--- src/rtl/fwd_select_ctrl.sv ---
// fwd_select_ctrl
//   Produces registered operand-source selects for the EX-stage operand muxes
//   (00 = register file, 01 = EX/MEM result, 10 = MEM/WB result) and detects
//   load-use hazards, raising a combinational stall toward IF/ID.
//   Steps in lockstep with the ID/EX pipeline register.
//
// Ports
//   clk, rst                    pipeline clock, synchronous active-high reset
//   id_valid                    ID holds a real instruction
//   id_rs1/id_rs2, *_used       source registers in ID and whether each is read
//   id_rd, id_reg_write         destination register and write enable in ID
//   id_mem_read                 ID instruction is a load
//   hold_in                     global pipeline freeze
//   flush                       kill the ID instruction
//   fwd_a_sel, fwd_b_sel        registered selects for the instruction in EX
//   ex_valid                    EX slot holds a real instruction
//   stall_id                    hold PC and IF/ID this cycle
//   stall_cnt                   saturating count of load-use stall cycles
module fwd_select_ctrl #(
  parameter int REG_AW = 5,
  parameter int CNT_W  = 16
) (
  input  logic              clk,
  input  logic              rst,
  input  logic              id_valid,
  input  logic [REG_AW-1:0] id_rs1,
  input  logic [REG_AW-1:0] id_rs2,
  input  logic              id_rs1_used,
  input  logic              id_rs2_used,
  input  logic [REG_AW-1:0] id_rd,
  input  logic              id_reg_write,
  input  logic              id_mem_read,
  input  logic              hold_in,
  input  logic              flush,
  output logic [1:0]        fwd_a_sel,
  output logic [1:0]        fwd_b_sel,
  output logic              ex_valid,
  output logic              stall_id,
  output logic [CNT_W-1:0]  stall_cnt
);

  // EX tag (valid is the ex_valid output) and MEM tag. A load's MEM-stage
  // identity is irrelevant to forwarding, so MEM carries no load flag.
  logic [REG_AW-1:0] ex_rd;
  logic              ex_wr;
  logic              ex_load;
  logic              mem_valid;
  logic [REG_AW-1:0] mem_rd;
  logic              mem_wr;

  logic       load_use;
  logic       issue;
  logic [1:0] sel_a_next;
  logic [1:0] sel_b_next;

  function automatic logic [1:0] pick_src(
    input logic [REG_AW-1:0] rs,
    input logic              used,
    input logic              e_valid,
    input logic              e_wr,
    input logic [REG_AW-1:0] e_rd,
    input logic              m_valid,
    input logic              m_wr,
    input logic [REG_AW-1:0] m_rd
  );
    logic [1:0] src;
    src = 2'b00;
    if (used && (rs != '0)) begin
      // nearer producer wins
      if (e_valid && e_wr && (e_rd == rs))
        src = 2'b01;
      else if (m_valid && m_wr && (m_rd == rs))
        src = 2'b10;
    end
    return src;
  endfunction

  always_comb begin
    load_use = ex_valid && ex_load && ex_wr && (ex_rd != '0) && id_valid &&
               ((id_rs1_used && (id_rs1 == ex_rd)) ||
                (id_rs2_used && (id_rs2 == ex_rd)));
    stall_id = load_use && !flush && !hold_in && !rst;
    issue    = id_valid && !flush && !stall_id;

    // A load in EX that matches always stalls, so it never leaves a 01 here.
    sel_a_next = 2'b00;
    sel_b_next = 2'b00;
    if (issue) begin
      sel_a_next = pick_src(id_rs1, id_rs1_used, ex_valid, ex_wr, ex_rd,
                            mem_valid, mem_wr, mem_rd);
      sel_b_next = pick_src(id_rs2, id_rs2_used, ex_valid, ex_wr, ex_rd,
                            mem_valid, mem_wr, mem_rd);
    end
  end

  always_ff @(posedge clk) begin
    if (rst) begin
      ex_valid  <= 1'b0;
      ex_rd     <= '0;
      ex_wr     <= 1'b0;
      ex_load   <= 1'b0;
      mem_valid <= 1'b0;
      mem_rd    <= '0;
      mem_wr    <= 1'b0;
      fwd_a_sel <= 2'b00;
      fwd_b_sel <= 2'b00;
      stall_cnt <= '0;
    end else if (!hold_in) begin
      mem_valid <= ex_valid;
      mem_rd    <= ex_rd;
      mem_wr    <= ex_wr;
      ex_valid  <= issue;
      ex_rd     <= id_rd;
      ex_wr     <= id_reg_write;
      ex_load   <= id_mem_read;
      fwd_a_sel <= sel_a_next;
      fwd_b_sel <= sel_b_next;
      if (stall_id && (stall_cnt != '1))
        stall_cnt <= stall_cnt + CNT_W'(1);
    end
  end

endmodule
--- config.mk ---
export PLATFORM = asap7
export DESIGN_NAME = fwd_select_ctrl
export DESIGN_NICKNAME = d
export VERILOG_FILES = /design/src/rtl/fwd_select_ctrl.sv
export SDC_FILE = /design/constraint.sdc
export NUM_CORES = 1
export LEC_CHECK = 0
export ABC_AREA = 1
export BUFFER_PORTS_ARGS = -buffer_cell BUFx2_ASAP7_75t_R
export CAP_MARGIN = 20
export CORE_MARGIN = 1.2
export CORE_UTILIZATION = 57
export CORNER = BC
export CTS_CLUSTER_DIAMETER = 5
export DETAILED_ROUTE_END_ITERATION = 8
export MAX_ROUTING_LAYER = M5
export PLACE_DENSITY = 0.86
export SLEW_MARGIN = 20
export SYNTH_ARGS = -nofsm -noshare
export SYNTH_HDL_FRONTEND = slang
export SYNTH_SLANG_ARGS = --single-unit
--- constraint.sdc ---
# times in ps, capacitances in fF
create_clock -name clk -period 240 [get_ports clk]
set_input_delay 24 -clock clk [delete_from_list [all_inputs] [get_ports clk]]
set_output_delay 24 -clock clk [all_outputs]
set_load 1 [all_outputs]
==> impl_metrics.yaml, run 1 <==
clock_network:
  clock-sinks: 35
  cts_buffer_depth: 2
  tritoncts: "done"
  clkLatencyLatePin_ps: 39
  cts_root_buf: "BUFx2"
  h-tree-depth: 2
  clk_pin_slew_ps: 28
  cts_buffers: 5
worst_setup_path:
  cp_data_required_time_ps: 216
  endpoint_kind: "output port"
  r2r_cells: 8
  path_delay_family: "flip-flops"
  worst-setup-path-type: "reg -> out"
  crit_fanout: 5
  r2r_setup_slack_ps: 22
  endpoint: "stall_id"
  critical_path_depth: 6
  reg2reg_from: "stall_cnt[0]"
  cp_num_buf_inv: 2
  arrival_ps: 208
  cpPeakStageDelay_ps: 54
  cp-startpoint: "ex_rd[4]"
  cp-start-kind: "register"
  cp_cell_sequence: "XOR2x2 -> NAND3x1 -> NOR3x1 -> OAI21x1 -> INVx1 -> BUFx2"
  reg2reg_to: "stall_cnt[0]"
  cp_slowest_cell: "DFFHQNx2"
grt:
  grt_pass1_vias: 2211
  grt_max_degree: 35
  grt_overflow: 0
  grt_pass1_wl_um: 962
  grtUsageTotal_pct: 9.51
yosys:
  synth_flop_cell: "DFFHQNx1"
  post_synth_main_area_contributors: "DFFHQNx1 (30%), XOR2x2 (15%), NAND2x1 (10%), AOI21x1 (7.1%), OAI21x1 (5.8%)"
  synth_area_um2: 34.3
  synth_cells: 259
  synth-async-reset-ratio_pct: 0
  synth_comb_area_leader: "simple AND/OR/NAND/NOR gates"
  synth.most_common_cell: "NAND2x1"
  synth.distinct_cells: 26
  synth-compound-area-share_pct: 19.1
  ys_seq_area_share_pct: 29.8
  yosys.area.top_type: "DFFHQNx1"
  yosysWarnings: 1
  synth_common_cells: "NAND2x1 (41), DFFHQNx1 (35), XOR2x2 (32)"
  yosys.area_share.simple_pct: 29.3
  synth_top_area_share_pct: 29.8
  yosys.area_share.adder_pct: 0
  synth_xor_area_share_pct: 15.0
  synth_seq_cells: 35
  syn-num-nets: 283
  postSynthAreaPerCell_um2: 0.132
floorplanning:
  die-area_um2: 103
  core.rowCount: 28
  fp.dieW_um: 10.2
  start_util_pct: 59.1
  boundaryPins: 46
  fp.coreArea_um2: 58.0
  die_h_um: 10.2
pwr:
  peakVddDrop_v: 0.00529
  p_per_area_mw_per_mm2: 13800
  p_leak_nw: 26.1
sta:
  hold_viol_final: 0
  worst_slack_ps: 7.82
  fin_worst_skew_ps: 3.34
  finalSetupViolations: 0
  min_period_ps: 232
  fin_crit_sh_pct: 96.7
  fmax_ghz: 4.31
  tightest_slew_ps: 82.8
  max_slew_margin_pct: 74.1
  drv_slew: 0
placed_design:
  post_dp_cell_area_um2: 38.7
  pre_cts_ws_ps: 25.9
  dp_hpwl_um: 452
  port-buffer-count: 45
  gp_congestion: 0.548
finish:
  nNetsFinal: 334
  stdcell_area_um2: 40.7
  diodes: 0
  area.growth.synth_to_final_pct: 18.7
  fillers: 308
  drive_gt1_share_pct: 42.4
min_path:
  min_path_cells: 2
  hp-class: "in -> reg"
job:
  cap_violations: 0
detailed_routing:
  totalWireLength_um: 589
  vias: 2328
  drt.antenna.violating_nets: 0
  wl_per_cell_um: 1.60
  via_per_inst: 6.34
  drt_iter0_markers: 28
  drcViolationCount: 0
  drt_first_pass_iters: 4
status:
  outcome: "complete, no violations"
==> flip-flops by register name, summed over array words and instances, names as in the netlist <==
register	cells
mem_wr	1
fwd_b_sel	2
mem_rd	5
mem_valid	1
ex_wr	1
ex_load	1
stall_cnt	16
ex_rd	5
ex_valid	1
fwd_a_sel	2
==> cells by family (layout without fill, tap and decap cells) <==
kind of cell | count (synthesis) | count (layout)
simple gates | 92 | 92
compound gates | 56 | 56
buf+inv | 44 | 96
flops | 35 | 35
xor+xnor | 32 | 32
==> metal layers <==
layer	GRT usage [%]	wire length [um]	vias to the layer above
M2	15.2	220	1250
M6	-	0	0
M3	14.7	279	114
M5	3.16	43	0
M4	2.44	45	33
M7	-	0	-
M1	-	-	931
==> stage by stage <==
step           power (mW)  setup TNS (ps)  hold WS, ps  instances  utilization [%]
2_1_floorplan       0.300               0         34.7        259                -
3_3_place_gp        0.315               0         45.1        354             66.8
3_5_place_dp        0.316               0         45.5        354             66.8
4_1_cts             0.562               0         1.59        362             69.4
5_1_grt             0.574          -0.178       -0.282        367             70.2
6_report            0.563               0         2.74        367             70.2
==> report_power, final <==
group	leakage, nW	internal, mW	switching [mW]	total [mW]
registers	5.91	0.225	0.00831	0.234
logic	18.8	0.0427	0.0347	0.0774
clock network	1.36	0.167	0.0849	0.252
==> how the worst min path moves through the flow <==
stage / startpoint / endpoint
after global routing: id_rd[2] / ex_rd[2]
after detailed placement: fwd_a_sel[1] / fwd_a_sel[1]
after CTS: id_rd[2] / ex_rd[2]
after global placement: fwd_a_sel[1] / fwd_a_sel[1]
after floorplan: id_mem_read / ex_load
final: id_rd[2] / ex_rd[2]
==> area by class of cell <==
class	instances	area, um^2	share of cell area, %
tap	56	1.63	4.01
multi-input combinational	180	21.7	53.3
inverter	33	1.47	3.62
clock buffer	8	1.47	3.62
timing repair buffer	55	4.13	10.1
sequential	35	10.3	25.3
==> placed cells by master, fill, tap and decap left out, types with 3 or more instances in the layout <==
cell	Yosys	layout
AOI21x1	21	21
NAND2x1	41	41
OA211x2	14	14
AND3x1	4	4
XOR2x2	32	32
AND2x2	7	7
DFFHQNx2	0	5
OAI21x1	17	17
NOR2x1	13	13
BUFx3	1	8
DFFHQNx1	35	30
NOR3x1	7	7
NOR2x2	3	3
NAND3x1	9	9
INVx1	31	31
BUFx2	9	52
==> repair_timing <==
action / CTS / global route
pin swaps: 0 / 1
hold buffers: 0 / 2
cloned: 0 / 0
resized for setup: 1 / 4
endpoints found under the hold margin: 0 / 2
setup endpoints to repair: 1 / 1
setup buffers: 0 / 3
No activity file was read; power rests on OpenSTA's default activity.
==> run 2: changes to the inputs <==
Settings changed: RECOVER_POWER set to 100.
==> run 2 against run 1 <==
Register-to-register slack worse by 8 ps. Die area unchanged. Sequential share of layout area up 0.13 points. Worst hold slack better by 0.17 ps. Clock power about the same. Fmax up 0.31%. Clock skew up 0.14 ps. Cell count unchanged. Total power about the same. Critical path depth unchanged. Worst setup slack better by 0.71 ps. Non-clock buffer count unchanged. Largest power group unchanged.
==> impl_metrics.yaml, run 2 (synthesis results as in run 1) <==
status:
  outcome: "complete, no violations"
sta:
  drv_slew: 0
  rsz0062_at_grt: "false"
  hold_viol_final: 0
  finalSetupTns_ps: 0
  finalSetupViolations: 0
  fin_worst_skew_ps: 3.49
  worst_slack_ps: 8.53
  fin_crit_sh_pct: 96.4
  min_period_ps: 231
  tightest_slew_ps: 96.1
  max_slew_margin_pct: 70.0
  fmax_ghz: 4.32
worst_setup_path:
  reg2reg_from: "stall_cnt[0]"
  cp_num_buf_inv: 2
  worst-setup-path-type: "reg -> out"
  endpoint_kind: "output port"
  r2r_cells: 8
  cp_cell_sequence: "XOR2x2 -> NAND3x1 -> NOR3x1 -> OAI21x1 -> INVx1 -> BUFx2"
  critical_path_depth: 6
  cp_slowest_cell: "DFFHQNx2"
  cp_data_required_time_ps: 216
  cpPeakStageDelay_ps: 54
  crit_fanout: 5
  cp-startpoint: "ex_rd[4]"
  arrival_ps: 207
  cp-start-kind: "register"
  path_delay_family: "flip-flops"
placed_design:
  post_dp_cell_area_um2: 38.7
  dp.cells: 354
  port-buffer-count: 45
  gp_congestion: 0.548
  dp_hpwl_um: 452
  pre_cts_ws_ps: 25.9
clock_network:
  clk_pin_slew_ps: 27
  cts_root_buf: "BUFx2"
  cts_buffer_depth: 2
  tritoncts: "done"
  h-tree-depth: 2
  clkLatencyLatePin_ps: 39
  clock-sinks: 35
  cts_buffers: 5
grt:
  grt_pass1_vias: 2211
  grtUsageTotal_pct: 9.51
  grt_max_degree: 35
  grt_pass1_wl_um: 962
  grt_overflow: 0
finish:
  nNetsFinal: 334
  area.growth.synth_to_final_pct: 18.1
  drive_gt1_share_pct: 41.5
  diodes: 0
  largest_register_ffs: 16
  layout.cells.most_common: "BUFx2"
  reg.largest.list: "stall_cnt: 16 flops, ex_rd: 5 flops, mem_rd: 5 flops"
  final_cell_mix: "BUFx2 (55), NAND2x1 (41), INVx1 (33), XOR2x2 (32), DFFHQNx1 (30)"
  stdcell_area_um2: 40.5
  fin_cells: 367
  largest-register: "stall_cnt"
  post-route-util_pct: 69.8
detailed_routing:
  wl_m2_um: 219
  drt.antenna.violating_nets: 0
  wl_m4_um: 45
  drcViolationCount: 0
  drt_first_pass_iters: 4
  vias: 2320
  via_per_inst: 6.32
  totalWireLength_um: 588
  drt_iter0_markers: 27
  wl_m3_um: 279
  wl_per_cell_um: 1.60
pwr:
  p_leak_nw: 25.8
  p_per_area_mw_per_mm2: 13900
  peakVddDrop_v: 0.00528
job:
  cap_violations: 0
floorplanning:
  die_h_um: 10.2
  fp.dieW_um: 10.2
  fp.coreArea_um2: 58.0
  core.rowCount: 28
  boundaryPins: 46
  die-area_um2: 103
  start_util_pct: 59.1
min_path:
  min_path_cells: 2
  hp-class: "in -> reg"
  hold_start: "id_rd[2]"
[run 2: stage by stage]
stage	total power [mW]	hold WS, ps
after global placement	0.315	45.1
after detailed placement	0.316	45.5
final	0.563	2.91
after CTS	0.562	1.59
after global routing	0.574	-0.282
after floorplan	0.300	34.7
[run 2: layout make-up]
class,count,area [um^2]
fillers,312,17.5
clock buffers,8,1.47
well taps,56,1.63
multi-input cells,180,21.6
flip-flops and latches,35,10.3
inverters,33,1.44
repair buffers,55,4.08
[run 2: what timing repair did]
action                                 CTS  global route
setup endpoints to repair                1             1
gates resized for setup                  1             4
endpoints found under the hold margin    0             2
hold buffers                             0             2
pin swaps                                0             1
setup buffers                            0             3
[run 2: final timing paths]
check	end	slack, ps
worst min register to register	fwd_b_sel[1]	46
worst max register to register	stall_cnt[3]	14
worst min-delay path	ex_rd[2]	3
worst max-delay path	stall_id	9
[run 2: worst register-to-register path, stage by stage, from the launching register on]
cell and delay, ps:
DFFHQNx1 54, NOR2x2 21, NAND3x2 18, NOR3x2 22
NAND3x1 28, NOR2x2 16, NOR2x2 29, NAND2x1 17
AOI21x1 10
[run 2: report_power, final]
part	leakage, nW	internal (mW)	switching, mW
clock network	1.36	0.167	0.0849
logic	18.5	0.0426	0.0347
registers	5.91	0.225	0.00831
[run 2: routing by layer]
metal | up-vias | share of wire [%] | global-route usage [%]
M6 | 0 | 0 | -
M7 | - | 0 | -
M5 | 0 | 7.3 | 3.16
M1 | 932 | - | -
M3 | 112 | 47 | 14.7
M4 | 33 | 7.7 | 2.44
M2 | 1243 | 37 | 15.2
==> run 3: changes to the inputs <==
Settings changed: CORE_UTILIZATION 57 to 51, PLACE_DENSITY 0.86 to 0.82.
Clock period 240 ps to 190 ps, I/O delays scaled along.
==> run 3 against run 2 <==
The flow now finishes with violations (negative setup slack). Via count rose by 2.6%. Global-route usage decreased by 0.34 points. Cell area is 7.7% higher. Highest routed layer unchanged. Clock-buffer cell count unchanged. Clock power decreased by 26%. Critical path type unchanged. Total power up 5.0%. Largest power group is now registers. Wire length is 4.1% higher. Non-clock buffer count increased by 30. Sequential share of layout area decreased by 1.9 points. First-iteration DRC count down 3.7%. Largest cell class unchanged. Sequential power increased by 25%.
==> impl_metrics.yaml, run 3 (synthesis results as in run 1) <==
finish:
  reg.largest.list: "stall_cnt: 16 flops, ex_rd: 5 flops, mem_rd: 5 flops"
  nNetsFinal: 365
  drive_gt1_share_pct: 48.0
  post-route-util_pct: 68.3
  layout.cells.most_common: "BUFx2"
  diodes: 0
  largest-register: "stall_cnt"
  area.growth.synth_to_final_pct: 27.2
  largest_register_ffs: 16
  final_cell_mix: "BUFx2 (64), NAND2x1 (41), DFFHQNx1 (33), XOR2x2 (32), INVx1 (31)"
worst_setup_path:
  r2r_cells: 9
  r2r_setup_slack_ps: -11
  endpoint_kind: "output port"
  reg2reg_from: "ex_rd[3]"
  arrival_ps: 190
  cp-start-kind: "register"
  cp_data_required_time_ps: 171
  reg2reg_to: "stall_cnt[10]"
  worst-setup-path-type: "reg -> out"
  crit_fanout: 3
sta:
  fin_crit_sh_pct: 110
  worst_slack_ps: -19.0
  fmax_ghz: 4.79
  tightest_slew_ps: 91.4
  max_slew_margin_pct: 71.4
  finalSetupViolations: 17
  hold_viol_final: 0
  drv_slew: 0
  fin_worst_skew_ps: 4.98
  min_period_ps: 209
  rsz0062_at_grt: "true"
detailed_routing:
  drt_first_pass_iters: 2
  drt_iter0_markers: 26
  wl_m2_um: 242
  via_per_inst: 5.95
  drt.antenna.violating_nets: 0
  vias: 2380
  wl_m3_um: 288
  wl_per_cell_um: 1.53
  drcViolationCount: 0
  totalWireLength_um: 612
  wl_m4_um: 42
clock_network:
  clkLatencyLatePin_ps: 40
  tritoncts: "done"
  h-tree-depth: 2
  clk_pin_slew_ps: 24
  cts_root_buf: "BUFx2"
  cts_buffer_depth: 2
  clock-sinks: 35
  cts_buffers: 5
status:
  outcome: "finished, violations left"
  violations: "negative setup slack"
grt:
  grtUsageTotal_pct: 9.16
  grt_max_degree: 35
  grt_pass1_vias: 2362
  grt_overflow: 0
  grt_pass1_wl_um: 1030
floorplanning:
  boundaryPins: 46
  die_h_um: 10.6
  fp.coreArea_um2: 63.8
  start_util_pct: 53.7
  fp.dieW_um: 10.6
  core.rowCount: 29
  die-area_um2: 112
placed_design:
  pre_cts_ws_ps: -8.46
  port-buffer-count: 45
  dp_hpwl_um: 477
  gp_congestion: 0.559
pwr:
  total_power_mw: 0.591
  p_per_area_mw_per_mm2: 13600
  p_leak_nw: 29.7
  peakVddDrop_v: 0.00453
min_path:
  hp-class: "in -> reg"
  min_to: "ex_rd[2]"
  min_path_cells: 3
  hold_start: "id_rd[2]"
job:
  cap_violations: 0
[run 3: changes by cell type in the layout (fill, tap and decap cells not counted), moves of 3 or more]
cell      previous run  this run
BUFx2               55        64
BUFx3                5        20
DFFHQNx2             5         2
BUFx6f               0         7
NAND3x1             10         5
DFFHQNx1            30        33
NAND3x2              1         6
[run 3: worst max path at each step]
stage,start,endpoint,depth (start not counted)
final,ex_rd[3],stall_id,7
after global routing,ex_rd[3],stall_id,7
after CTS,ex_rd[3],stall_id,7
after detailed placement,ex_rd[1],stall_cnt[10],7
after global placement,ex_rd[1],stall_cnt[12],7
after floorplan,stall_cnt[0],stall_cnt[4],9
[run 3: metal layers]
metal	track usage, %	vias to the layer above	share of wire [%]
M4	1.88	29	6.9
M7	-	-	0
M3	13.9	117	47
M5	3.25	0	6.2
M2	15.4	1244	40
M6	-	0	0
M1	-	990	-
[run 3: what timing repair did]
action / CTS / global route
endpoints found under the setup margin: 17 / 22
pin swaps: 3 / 3
cloned: 0 / 1
setup buffers: 8 / 0
hold buffers: 7 / 0
endpoints found under the hold margin: 7 / 0
resized for setup: 6 / 7
[run 3: through the flow]
| stage | cells | instance area (um^2) | hold slack (ps) | TNS [ps] |
|---|---|---|---|---|
| final | 400 | 43.6 | 10.4 | -155 |
| after global routing | 400 | 43.6 | 8.18 | -260 |
| after CTS | 399 | 43.0 | 8.92 | -130 |
| after detailed placement | 376 | 40.8 | 41.2 | -106 |
| after global placement | 376 | 40.8 | 41.2 | -68.2 |
| after floorplan | 259 | 34.3 | 29.7 | -221 |
[run 3: worst max-delay path, cell delays in order, from the launching register on]
cell      delay [ps]
DFFHQNx1          49
BUFx3             18
AND4x1            23
AOI211x1          17
OAI21x1           12
BUFx6f            16
INVx4              5
BUFx6f            11
[run 3: cell type report]
class	instances	area, um^2
Multi-Input combinational cell	181	22.4
Tap cell	58	1.69
Inverter	33	1.50
Fill cell	342	20.3
Sequential cell	35	10.2
Timing Repair Buffer	85	7.00
Clock buffer	8	0.787
[run 3: power by group]
| group | internal, mW | switching [mW] |
|---|---|---|
| Sequential | 0.284 | 0.00859 |
| Combinational | 0.0637 | 0.0486 |
| Clock | 0.0901 | 0.0959 |
